## src/rtl/dvi_tmds_encode_pkg.sv

```systemverilog
// Shared TMDS definitions: control tokens, reset symbol and small helpers used by
// the DVI TMDS encoder and its per-channel sub-module.
package dvi_tmds_encode_pkg;

   localparam logic [9:0] TMDS_CTRL_00   = 10'h354;
   localparam logic [9:0] TMDS_CTRL_01   = 10'h0AB;
   localparam logic [9:0] TMDS_CTRL_10   = 10'h154;
   localparam logic [9:0] TMDS_CTRL_11   = 10'h2AB;
   localparam logic [9:0] TMDS_RESET_SYM = TMDS_CTRL_00;

   function automatic logic [3:0] popcount8(input logic [7:0] v);
      logic [3:0] sum;
      sum = '0;
      for (int i = 0; i < 8; i++) sum = sum + {3'b000, v[i]};
      return sum;
   endfunction

   // Token selected by {C1,C0}
   function automatic logic [9:0] tmds_ctrl_token(input logic [1:0] c);
      logic [9:0] tok;
      case (c)
         2'b00:   tok = TMDS_CTRL_00;
         2'b01:   tok = TMDS_CTRL_01;
         2'b10:   tok = TMDS_CTRL_10;
         default: tok = TMDS_CTRL_11;
      endcase
      return tok;
   endfunction

endpackage

```

## src/rtl/dvi_tmds_encode_channel.sv

```systemverilog
// One TMDS channel (tmds_channel_enc role): 8b/10b data encode with running
// disparity, control tokens when de=0. Optional output register: TMDS_OUTREG_EN.
module dvi_tmds_encode_channel
   import dvi_tmds_encode_pkg::*;
(
   input  logic       clk,
   input  logic       rst,
   input  logic       de,
   input  logic       c0,
   input  logic       c1,
   input  logic [7:0] d,
   output logic [9:0] sym
);

   logic [3:0]        n1_d;
   logic              use_xnor;
   logic [8:0]        q_m_d;
   logic [8:0]        q_m_r;
   logic              de_r;
   logic [1:0]        ctrl_r;

   logic [3:0]        n1_q;
   logic              q8;
   logic signed [5:0] diff;
   logic signed [5:0] cnt_ext;
   logic signed [5:0] cnt_d;
   logic signed [4:0] cnt;
   logic [9:0]        sym_d;
   logic [9:0]        sym_s2;

   // Stage 1: transition-minimising q_m
   always_comb begin
      n1_d     = popcount8(d);
      use_xnor = (n1_d > 4'd4) || ((n1_d == 4'd4) && !d[0]);
      q_m_d    = '0;
      q_m_d[0] = d[0];
      for (int i = 1; i < 8; i++)
         q_m_d[i] = use_xnor ? ~(q_m_d[i-1] ^ d[i]) : (q_m_d[i-1] ^ d[i]);
      q_m_d[8] = !use_xnor;
   end

   always_ff @(posedge clk or posedge rst) begin
      if (rst) begin
         q_m_r  <= '0;
         de_r   <= 1'b0;
         ctrl_r <= 2'b00;
      end else begin
         q_m_r  <= q_m_d;
         de_r   <= de;
         ctrl_r <= {c1, c0};
      end
   end

   // Stage 2: DC balancing; diff is ones minus zeros of q_m[7:0]
   always_comb begin
      n1_q    = popcount8(q_m_r[7:0]);
      q8      = q_m_r[8];
      diff    = $signed({1'b0, n1_q, 1'b0}) - 6'sd8;
      cnt_ext = {cnt[4], cnt};
      sym_d   = TMDS_RESET_SYM;
      cnt_d   = '0;
      if (!de_r) begin
         sym_d = tmds_ctrl_token(ctrl_r);
         cnt_d = '0;
      end else if ((cnt == 5'sd0) || (n1_q == 4'd4)) begin
         sym_d = {~q8, q8, (q8 ? q_m_r[7:0] : ~q_m_r[7:0])};
         cnt_d = q8 ? (cnt_ext + diff) : (cnt_ext - diff);
      end else if ((!cnt[4] && (n1_q > 4'd4)) || (cnt[4] && (n1_q < 4'd4))) begin
         sym_d = {1'b1, q8, ~q_m_r[7:0]};
         cnt_d = cnt_ext + (q8 ? 6'sd2 : 6'sd0) - diff;
      end else begin
         sym_d = {1'b0, q8, q_m_r[7:0]};
         cnt_d = cnt_ext + diff - (q8 ? 6'sd0 : 6'sd2);
      end
   end

   always_ff @(posedge clk or posedge rst) begin
      if (rst) begin
         cnt    <= '0;
         sym_s2 <= TMDS_RESET_SYM;
      end else begin
         cnt    <= cnt_d[4:0];
         sym_s2 <= sym_d;
      end
   end

`ifdef TMDS_OUTREG_EN
   logic [9:0] sym_s3;

   always_ff @(posedge clk or posedge rst) begin
      if (rst) sym_s3 <= TMDS_RESET_SYM;
      else     sym_s3 <= sym_s2;
   end

   assign sym = sym_s3;
`else
   assign sym = sym_s2;
`endif

endmodule

```

## src/rtl/dvi_tmds_encode.sv

```systemverilog
// DVI TMDS encoder top: colour widening and control-bit mapping over three
// channel encoders. Optional extra output register stage: TMDS_OUTREG_EN.
module dvi_tmds_encode
   import dvi_tmds_encode_pkg::*;
#(
   parameter int COLOR_BITS = 4
) (
   input  logic                  clk,
   input  logic                  reset_i,
   input  logic                  visible_i,
   input  logic                  hsync_i,
   input  logic                  vsync_i,
   input  logic [COLOR_BITS-1:0] red_i,
   input  logic [COLOR_BITS-1:0] green_i,
   input  logic [COLOR_BITS-1:0] blue_i,
   output logic [9:0]            tmds_red_o,
   output logic [9:0]            tmds_green_o,
   output logic [9:0]            tmds_blue_o
);

   // Widen by replication (0xA -> 0xAA); COLOR_BITS must divide 8
   logic [7:0] red8;
   logic [7:0] green8;
   logic [7:0] blue8;

   assign red8   = {(8 / COLOR_BITS){red_i}};
   assign green8 = {(8 / COLOR_BITS){green_i}};
   assign blue8  = {(8 / COLOR_BITS){blue_i}};

   dvi_tmds_encode_channel u_ch0_blue (
      .clk (clk),
      .rst (reset_i),
      .de  (visible_i),
      .c0  (hsync_i),
      .c1  (vsync_i),
      .d   (blue8),
      .sym (tmds_blue_o)
   );

   // DVI only: no data islands, so green and red always carry token 00
   dvi_tmds_encode_channel u_ch1_green (
      .clk (clk),
      .rst (reset_i),
      .de  (visible_i),
      .c0  (1'b0),
      .c1  (1'b0),
      .d   (green8),
      .sym (tmds_green_o)
   );

   dvi_tmds_encode_channel u_ch2_red (
      .clk (clk),
      .rst (reset_i),
      .de  (visible_i),
      .c0  (1'b0),
      .c1  (1'b0),
      .d   (red8),
      .sym (tmds_red_o)
   );

endmodule

```

## config.mk

```make
export PLATFORM = asap7
export DESIGN_NAME = dvi_tmds_encode
export DESIGN_NICKNAME = d
export VERILOG_FILES = /design/src/rtl/dvi_tmds_encode_pkg.sv /design/src/rtl/dvi_tmds_encode_channel.sv /design/src/rtl/dvi_tmds_encode.sv
export SDC_FILE = /design/constraint.sdc
export NUM_CORES = 1
export LEC_CHECK = 0
export BUFFER_PORTS_ARGS = -buffer_cell BUFx2_ASAP7_75t_R
export CORE_ASPECT_RATIO = 1.4
export CORE_MARGIN = 2.5
export CORE_UTILIZATION = 62
export CORNER = TC
export CTS_CLUSTER_SIZE = 28
export DETAILED_ROUTE_END_ITERATION = 10
export GPL_TIMING_DRIVEN = 0
export PLACE_DENSITY = 0.95
export SYNTH_ARGS = -nofsm -noshare
export SYNTH_HDL_FRONTEND = slang
export SYNTH_HIERARCHICAL = 1
export SYNTH_MINIMUM_KEEP_SIZE = 0
export SYNTH_SLANG_ARGS = --single-unit
export TNS_END_PERCENT = 50
```

## constraint.sdc

```tcl
# times in ps, capacitances in fF
create_clock -name clk -period 805 [get_ports clk]
set_input_delay 161 -clock clk [delete_from_list [all_inputs] [get_ports clk]]
set_output_delay 161 -clock clk [all_outputs]
set_load 1 [all_outputs]
```

# [Word level (Yosys, flattened, before mapping)]
# Index checks and enable logic that the tools add are counted.
[word_totals] out_inout_bits=30 in_bits=17 register_bits=75
[op_classes] magnitude_cmp=9 n_eq_ne=8 n_bitwise=48 n_addsub=60 n_reduce_logical=31 muxes=52
[op_table] cell="$add A4 B1 Y4" n=36
[op_table] cell="$mux W10" n=9
[op_table] cell="$mux W5" n=12
[op_table] cell="$sub A5 B5 Y5" n=9
[op_table] cell="$pmux W10 S3" n=1
[op_table] cell="$eq A4 B3 Y1 const B" n=6
[op_table] cell="$gt A4 B3 Y1 const B" n=6
[op_table] cell="$mux W8" n=3
[op_table] cell="$not A1 Y1" n=24
[op_table] cell="$not A8 Y8" n=3
[op_table] cell="$mux W1" n=21
[op_table] cell="$xor A1 B1 Y1" n=21
[op_table] cell="$add A5 B3 Y5" n=3
[op_table] cell="$add A5 B5 Y5" n=3
[op_table] cell="$logic_not A5 Y1" n=3
[op_table] cell="$sub A5 B4 Y5 const B" n=3
[op_table] cell="$add A1 B1 Y2" n=6
[op_table] cell="$lt A4 B3 Y1 const B" n=3
[op_table] cell="$mux W2" n=6
[op_table] cell="$logic_and A1 B1 Y1" n=9
[op_table] cell="$logic_not A1 Y1" n=9
[op_table] cell="$logic_or A1 B1 Y1" n=9
[op_table] cell="$eq A2 B1 Y1 const B" n=1
[op_table] cell="$eq A2 B2 Y1 const B" n=1
[op_table] cell="$logic_not A2 Y1" n=1

# [Depth between registers and ports, before layout]
# Gate-level depths: netlist of the first run.
[logic_depth] depth_word=29 depth_mapped=16

# [Cells and area by module]
# Netlist of the first run, hierarchy kept.
[modules_own_cells] module="dvi_tmds_encode_channel at u_ch2_red" area_per_inst_um2=30.545 n_inst=1 cells_per_inst=208
[modules_own_cells] module="dvi_tmds_encode_channel at u_ch0_blue" area_per_inst_um2=28.883 n_inst=1 cells_per_inst=200
[modules_own_cells] module="dvi_tmds_encode_channel at u_ch1_green" area_per_inst_um2=28.300 n_inst=1 cells_per_inst=190
[modules_own_cells] module="dvi_tmds_encode" area_per_inst_um2=0.044 n_inst=1 cells_per_inst=1

# [Worst setup path after synthesis of the first run]
# No wires, ideal clock.
[synth_path] path_kind="reg2reg" startpoint="register u_ch1_green.q_m_r[1]" endpoint="register u_ch1_green.cnt[4]" n_path_buf=0 stages_incl_launch_ff=15 setup_time_ps=28.0 arrival_time_ps=739.1 slack_ps=37.8 cell_sequence="DFFASRHQNx1 > FAx1 > FAx1 > INVx1 > FAx1 > NOR2x1 > XOR2x2 > XNOR2x2 > FAx1 > FAx1 > INVx1 > AND4x1 > XOR2x2 > AO221x2 > AOI21x1"
[synth_between] elab_chain_len=13 word_cells_on_any_way=23 classes_between="12 x add/sub; 2 x order compare; 1 x eq/ne; 4 x mux; 4 x reduce/logical"
[synth_lines] item="start, declared" line_no="dvi_tmds_encode_channel.sv:18" source="logic [8:0] q_m_r;"
[synth_lines] item="start signal, assigned" line_no="dvi_tmds_encode_channel.sv:48" source="q_m_r <= q_m_d;"
[synth_lines] item="$add A1 B1 Y2 (*)" line_no="dvi_tmds_encode_pkg.sv:14" source="for (int i = 0; i < 8; i++) sum = sum + {3'b000, v[i]};"
[synth_lines] item="$add A4 B1 Y4 (*) (6 in series)" line_no="dvi_tmds_encode_pkg.sv:14"
[synth_lines] item="$sub A5 B4 Y5 (tied with other cells)" line_no="dvi_tmds_encode_channel.sv:58" source="diff = $signed({1'b0, n1_q, 1'b0}) - 6'sd8;"
[synth_lines] item="$add A5 B5 Y5 or $logic_and A1 B1 Y1 (tied branches)" line_no="dvi_tmds_encode_channel.sv:67, dvi_tmds_encode_channel.sv:73, dvi_tmds_encode_channel.sv:68"
[synth_lines] item="$sub A5 B5 Y5 or $logic_or A1 B1 Y1 (tied branches)" line_no="dvi_tmds_encode_channel.sv:73, dvi_tmds_encode_channel.sv:68"
[synth_lines] item="$mux W5" line_no="dvi_tmds_encode_channel.sv:68" source="end else if ((!cnt[4] && (n1_q > 4'd4)) || (cnt[4] && (n1_q < 4'd4))) begin"
[synth_lines] item="$mux W5 (*)" line_no="dvi_tmds_encode_channel.sv:65" source="end else if ((cnt == 5'sd0) || (n1_q == 4'd4)) begin"
[synth_lines] item="$mux W5 (*)" line_no="dvi_tmds_encode_channel.sv:62" source="if (!de_r) begin"
[synth_lines] item="named net u_ch1_green.cnt_d[4]" line_no="dvi_tmds_encode_channel.sv:26" source="logic signed [5:0] cnt_d;"
[synth_lines] item="end signal, assigned" line_no="dvi_tmds_encode_channel.sv:82" source="cnt <= cnt_d[4:0];"
[synth_lines] item="end, declared" line_no="dvi_tmds_encode_channel.sv:27" source="logic signed [4:0] cnt;"
# Mark *: on every way through the listed nets, which the timed path passes. The rest lies on a longest branch.

# [Worst setup path after layout of the first run]
# Ends and elaborated chain as after synthesis.

==> results of run 1 <==
==> repair_timing <==
action,in CTS,in global routing
setup endpoints to repair,1,0
setup buffers,2,0
hold buffers,0,0
==> synthesized netlist by cell type, types with 5 or more instances <==
cell type	count
XNOR2x1	10
BUFx2	12
INVx1	99
AOI21x1	5
XOR2x2	9
NOR2x1	39
MAJx2	6
OAI21x1	6
DFFASRHQNx1	78
BUFx6f	11
OA21x2	17
OA211x2	11
FAx1	36
AND2x2	20
AND4x1	33
NAND2x1	15
NOR3x1	6
AND3x1	12
OR3x1	11
XNOR2x2	58
OR4x1	8
AO21x1	24
AOI221x1	11
AOI211x1	16
==> path summary, 6_finish.rpt <==
check	from	to	slack (ps)	depth (start not counted)
min in group asynchronous	reset_i	u_ch0_blue/ctrl_r[1]	153	2
max	u_ch1_green/q_m_r[1]	u_ch1_green/cnt[4]	34	15
max in group asynchronous	reset_i	u_ch2_red/sym[8]	551	2
min	u_ch0_blue/q_m_r[6]	u_ch0_blue/sym[6]	79	2
max reg2reg	u_ch1_green/q_m_r[1]	u_ch1_green/cnt[4]	34	15
min reg2reg	u_ch0_blue/q_m_r[6]	u_ch0_blue/sym[6]	79	2
==> sequential cells by signal, summed over array words and instances, names as in the netlist <==
signal              flops
u_ch2_red/sym          10
u_ch1_green/q_m_r       9
u_ch1_green/de_r        1
u_ch0_blue/sym         10
u_ch2_red/ctrl_r        2
u_ch0_blue/de_r         1
u_ch1_green/cnt         4
u_ch0_blue/cnt          4
u_ch2_red/de_r          1
u_ch1_green/sym        10
u_ch2_red/q_m_r         9
u_ch1_green/ctrl_r      2
u_ch0_blue/ctrl_r       2
u_ch2_red/cnt           4
u_ch0_blue/q_m_r        9
==> per-layer routing <==
metal  global-route usage (%)  vias up  part of all wire (%)
M1                          -     2092                     -
M2                       12.1     3147                    30
M3                       16.0      319                    59
M4                       1.94       37                   8.4
M5                       1.93        0                   2.5
M6                          0        0                     0
M7                          0        -                     0
==> cell type report <==
| class | instances | area share (%) |
|---|---|---|
| buffer | 27 | 3.05 |
| clock buffer | 12 | 1.48 |
| clock inverter | 4 | 0.337 |
| inverter | 102 | 4.57 |
| multi-input combinational | 388 | 50.7 |
| sequential | 78 | 29.7 |
| tap | 102 | 2.99 |
| tie | 82 | 3.60 |
| timing repair buffer | 48 | 3.55 |
==> cell families after synthesis <==
family	share of synthesized area (%)
AND/OR/NAND/NOR	18.1
buffers and inverters	8.64
AO/OA/AOI/OAI	15.9
flip-flops	33.7
XOR/XNOR	14.2
adder cells (fa/ha/maj)	9.27
other	0.199
==> worst reg2reg max path, delay by kind of cell (launching register included) <==
family          cells  stage delay, ps
fa+ha+maj           5             390
flops               1              80
xor+xnor            3             113
buf+inv             3              69
simple gates        2              53
compound gates      2              48
==> stage by stage <==
step,std cells,cell area (sq um),util (%),worst slack [ps],hold slack (ps)
after detailed placement,825,97.5,70.9,-31.6,79.0
after global routing,843,99.5,72.3,0.325,79.0
after global placement,825,97.5,70.9,-16.9,77.4
after CTS,843,99.5,72.3,38.8,78.3
final,843,99.5,72.3,33.9,79.1
after floorplan,677,91.2,-,37.8,74.3
==> impl_metrics.ini, run 1 <==
[clocking]
cts-root-buf = BUFx4
postCtsResizedCells = 0
cts.sinks = 78
htree_levels = 3
clock_latency_ps = 65
clk_pin_slew_worst_paths_ps = 23
clock_path_buffers = 2
cts-buffers-inserted = 9
cts_tree = built

[sta]
hold_viol = 0
slew_headroom_pct = 27.3
setup_viol = 0
tightest_slew_ps = 233
drv_slew = 0
rsz0062_at_grt = false
fmax_ghz = 1.30
fin_crit_ps = 771
finalCritPeriodShare_pct = 95.8
tns_ps = 0
finClkSkew_ps = 4.78

[synthesis]
syn_inst = 599
synth-seq-area-share_pct = 33.7
yosysTopAreaCellShare_pct = 33.7
synth_top_area_cell = DFFASRHQNx1
synth_area_leaders = DFFASRHQNx1 34%, XNOR2x2 11%, FAx1 8.4%, INVx1 4.9%, NOR2x1 3.9%
yosys_warnings = 35
ys_types = 49
avgSynthCellArea_sq_um = 0.147
synth_ff_type = DFFASRHQNx1
postSynth.asyncResetShare_pct = 100
synth-seq-cells = 78
synth_area_sq_um = 87.8

[detailed_routing]
drt-initial-drc-count = 95
post_drt_wl_per_cell_um = 1.82
m4_length_um = 129
ant_nets = 0
wl_mm = 1.54
viasPerCell = 6.64
drc = 0
wl_m3_um = 903
vias = 5595
dr.pass1.iters = 4
wl_m2_um = 466

[global_route]
overflow = 0
grtUsageTotal_pct = 6.68
grt_first_pass_wirelength_mm = 2.56
grt_max_degree = 27
grt_pass1_vias = 5526

[floorplanning]
die_w_um = 15.1
die_area_sq_um = 287
io-pin-count = 47
die_y_um = 19.1
core-area_sq_um = 138
rows = 51
initial_core_util_pct = 63.8

[run]
drv_cap = 0

[hold_path]
hp-class = reg2reg

[critical_path]
end_kind = flop
crit_family = adder cells
crit_chain = FAx1 > FAx1 > INVx1 > FAx1 > BUFx3 > NOR2x1 > XOR2x2 > XNOR2x2 > FAx1 > FAx1 > INVx1 > AND4x1 > XOR2x2 > AO221x2 > AOI21x1
slowest_stage = FAx1
path_buf_inv = 3
cp_data_required_time_ps = 851
cp_max_fo = 6
crit_arrival_ps = 817
startpoint_type = flop
crit_top_cell = FAx1
max_stage_delay_ps = 106
crit_type = reg2reg

[place]
hpwl_mm = 1.26
io_buffers = 46
gp_congestion = 0.572

[finish]
diodes = 0
seq_area_sq_um = 29.6
area_growth_pct = 13.4
multiInputGateArea_sq_um = 50.4
layout_common_cells = 99 x INVx1, 78 x DFFASRHQNx1, 78 x TIEHIx1, 58 x BUFx2, 58 x XNOR2x2
nets = 789
drive_above_1_share_pct = 31.7
fillers = 594
final_common_cell = INVx1

[outcome]
status = complete, no violations
Power of run 1 is not shown: default switching activity piles up to over one toggle a cycle in this logic, so the estimate is an artifact.
==> run 2, diff against run 1 <==
--- a/config.mk
+++ b/config.mk
@@ -14,6 +14,7 @@
 export DETAILED_ROUTE_END_ITERATION = 10
 export GPL_TIMING_DRIVEN = 0
 export PLACE_DENSITY = 0.95
+export RECOVER_POWER = 25
 export SYNTH_ARGS = -nofsm -noshare
 export SYNTH_HDL_FRONTEND = slang
 export SYNTH_HIERARCHICAL = 1
==> impl_metrics.ini, run 2 (same netlist as run 1, synthesis figures left out) <==
[clocking]
postCtsSetupBuffers = 2
clk_pin_slew_worst_paths_ps = 23
htree_levels = 3
cts-buffers-inserted = 9
clock_latency_ps = 65
cts-root-buf = BUFx4
clock_path_buffers = 2
cts_tree = built
hold_buffers = 0
postCtsResizedCells = 0
cts.sinks = 78

[detailed_routing]
wl_m3_um = 903
post_drt_wl_per_cell_um = 1.82
drc = 0
wl_mm = 1.54
ant_nets = 0
drt-initial-drc-count = 95
wl_m2_um = 466
dr.pass1.iters = 4
viasPerCell = 6.64
vias = 5600
m4_length_um = 129

[finish]
multiInputGateArea_sq_um = 50.4
layout_common_cells = 99 x INVx1, 78 x DFFASRHQNx1, 78 x TIEHIx1, 59 x BUFx2, 58 x XNOR2x2
nets = 789
fillers = 596
drive_above_1_share_pct = 31.7
area_growth_pct = 13.3
diodes = 0
seq_area_sq_um = 29.6
final_common_cell = INVx1

[sta]
drv_slew = 0
finalCritPeriodShare_pct = 95.8
tightest_slew_ps = 233
fin_crit_ps = 771
slew_headroom_pct = 27.3
whs_ps = 79.1
fmax_ghz = 1.30
finClkSkew_ps = 4.78
hold_viol = 0
setup_viol = 0
rsz0062_at_grt = false

[critical_path]
max_stage_delay_ps = 106
crit_type = reg2reg
cp_max_fo = 6
crit_arrival_ps = 817
startpoint_type = flop
end_kind = flop
cp_data_required_time_ps = 851
crit_family = adder cells
crit_top_cell = FAx1
crit_chain = FAx1 > FAx1 > INVx1 > FAx1 > BUFx3 > NOR2x1 > XOR2x2 > XNOR2x2 > FAx1 > FAx1 > INVx1 > AND4x1 > XOR2x2 > AO221x2 > AOI21x1
path_buf_inv = 3
reg2reg_slack_ps = 34
slowest_stage = FAx1

[outcome]
status = complete, no violations

[global_route]
overflow = 0
grt_max_degree = 27
grtUsageTotal_pct = 6.68
grt_pass1_vias = 5526
grt_first_pass_wirelength_mm = 2.56

[floorplanning]
die_y_um = 19.1
initial_core_util_pct = 63.8
io-pin-count = 47
core-area_sq_um = 138
die_w_um = 15.1
die_area_sq_um = 287
rows = 51

[run]
drv_cap = 0

[place]
hpwl_mm = 1.26
io_buffers = 46
gp_congestion = 0.572

[hold_path]
hp-class = reg2reg
run 2: cell types whose count changed in the layout (fill, tap and decap cells not counted):
cell and delta:
BUFx6f -1, BUFx2 +1
run 2: final cells by class:
type / instances / share of cell area (%)
buffer: 27 / 2.98
clock buffer: 12 / 1.48
clock inverter: 4 / 0.337
inverter: 102 / 4.58
multi-input combinational: 388 / 50.7
sequential: 78 / 29.7
tap: 102 / 2.99
tie: 82 / 3.61
timing repair buffer: 48 / 3.55
run 2: worst min-delay path: cells and delay by family, from the launching register on:
kind	cells	cell delay, ps
and+or+nand+nor	1	16
DFF	1	65
AOI/OAI and AO/OA	1	16
run 2: routing by layer:
metal  GRT usage [%]  part of all wire, %
M2              12.1                   30
M4              1.94                  8.4
M3              16.0                   59
M6                 0                    0
M5              1.93                  2.5
M7                 0                    0
run 2: final timing paths:
path                                        end  cells past startpoint                  from
max                          u_ch1_green/cnt[4]                     15  u_ch1_green/q_m_r[1]
min                           u_ch0_blue/sym[6]                      2   u_ch0_blue/q_m_r[6]
max reg2reg                  u_ch1_green/cnt[4]                     15  u_ch1_green/q_m_r[1]
min reg2reg                   u_ch0_blue/sym[6]                      2   u_ch0_blue/q_m_r[6]
max in group asynchronous      u_ch2_red/sym[8]                      2               reset_i
min in group asynchronous  u_ch0_blue/ctrl_r[1]                      2               reset_i
run 2: stage by stage:
step           utilization (%)  TNS [ps]  worst slack [ps]  std cells  cell area [sq um]
5_1_grt                   72.3         0             0.322        843               99.4
2_1_floorplan                -         0              37.8        677               91.2
4_1_cts                   72.3         0              38.8        843               99.5
3_3_place_gp              70.9     -16.9             -16.9        825               97.5
3_5_place_dp              70.9     -31.6             -31.6        825               97.5
6_report                  72.3         0              34.0        843               99.4
Power of run 2 is left out for the same reason.
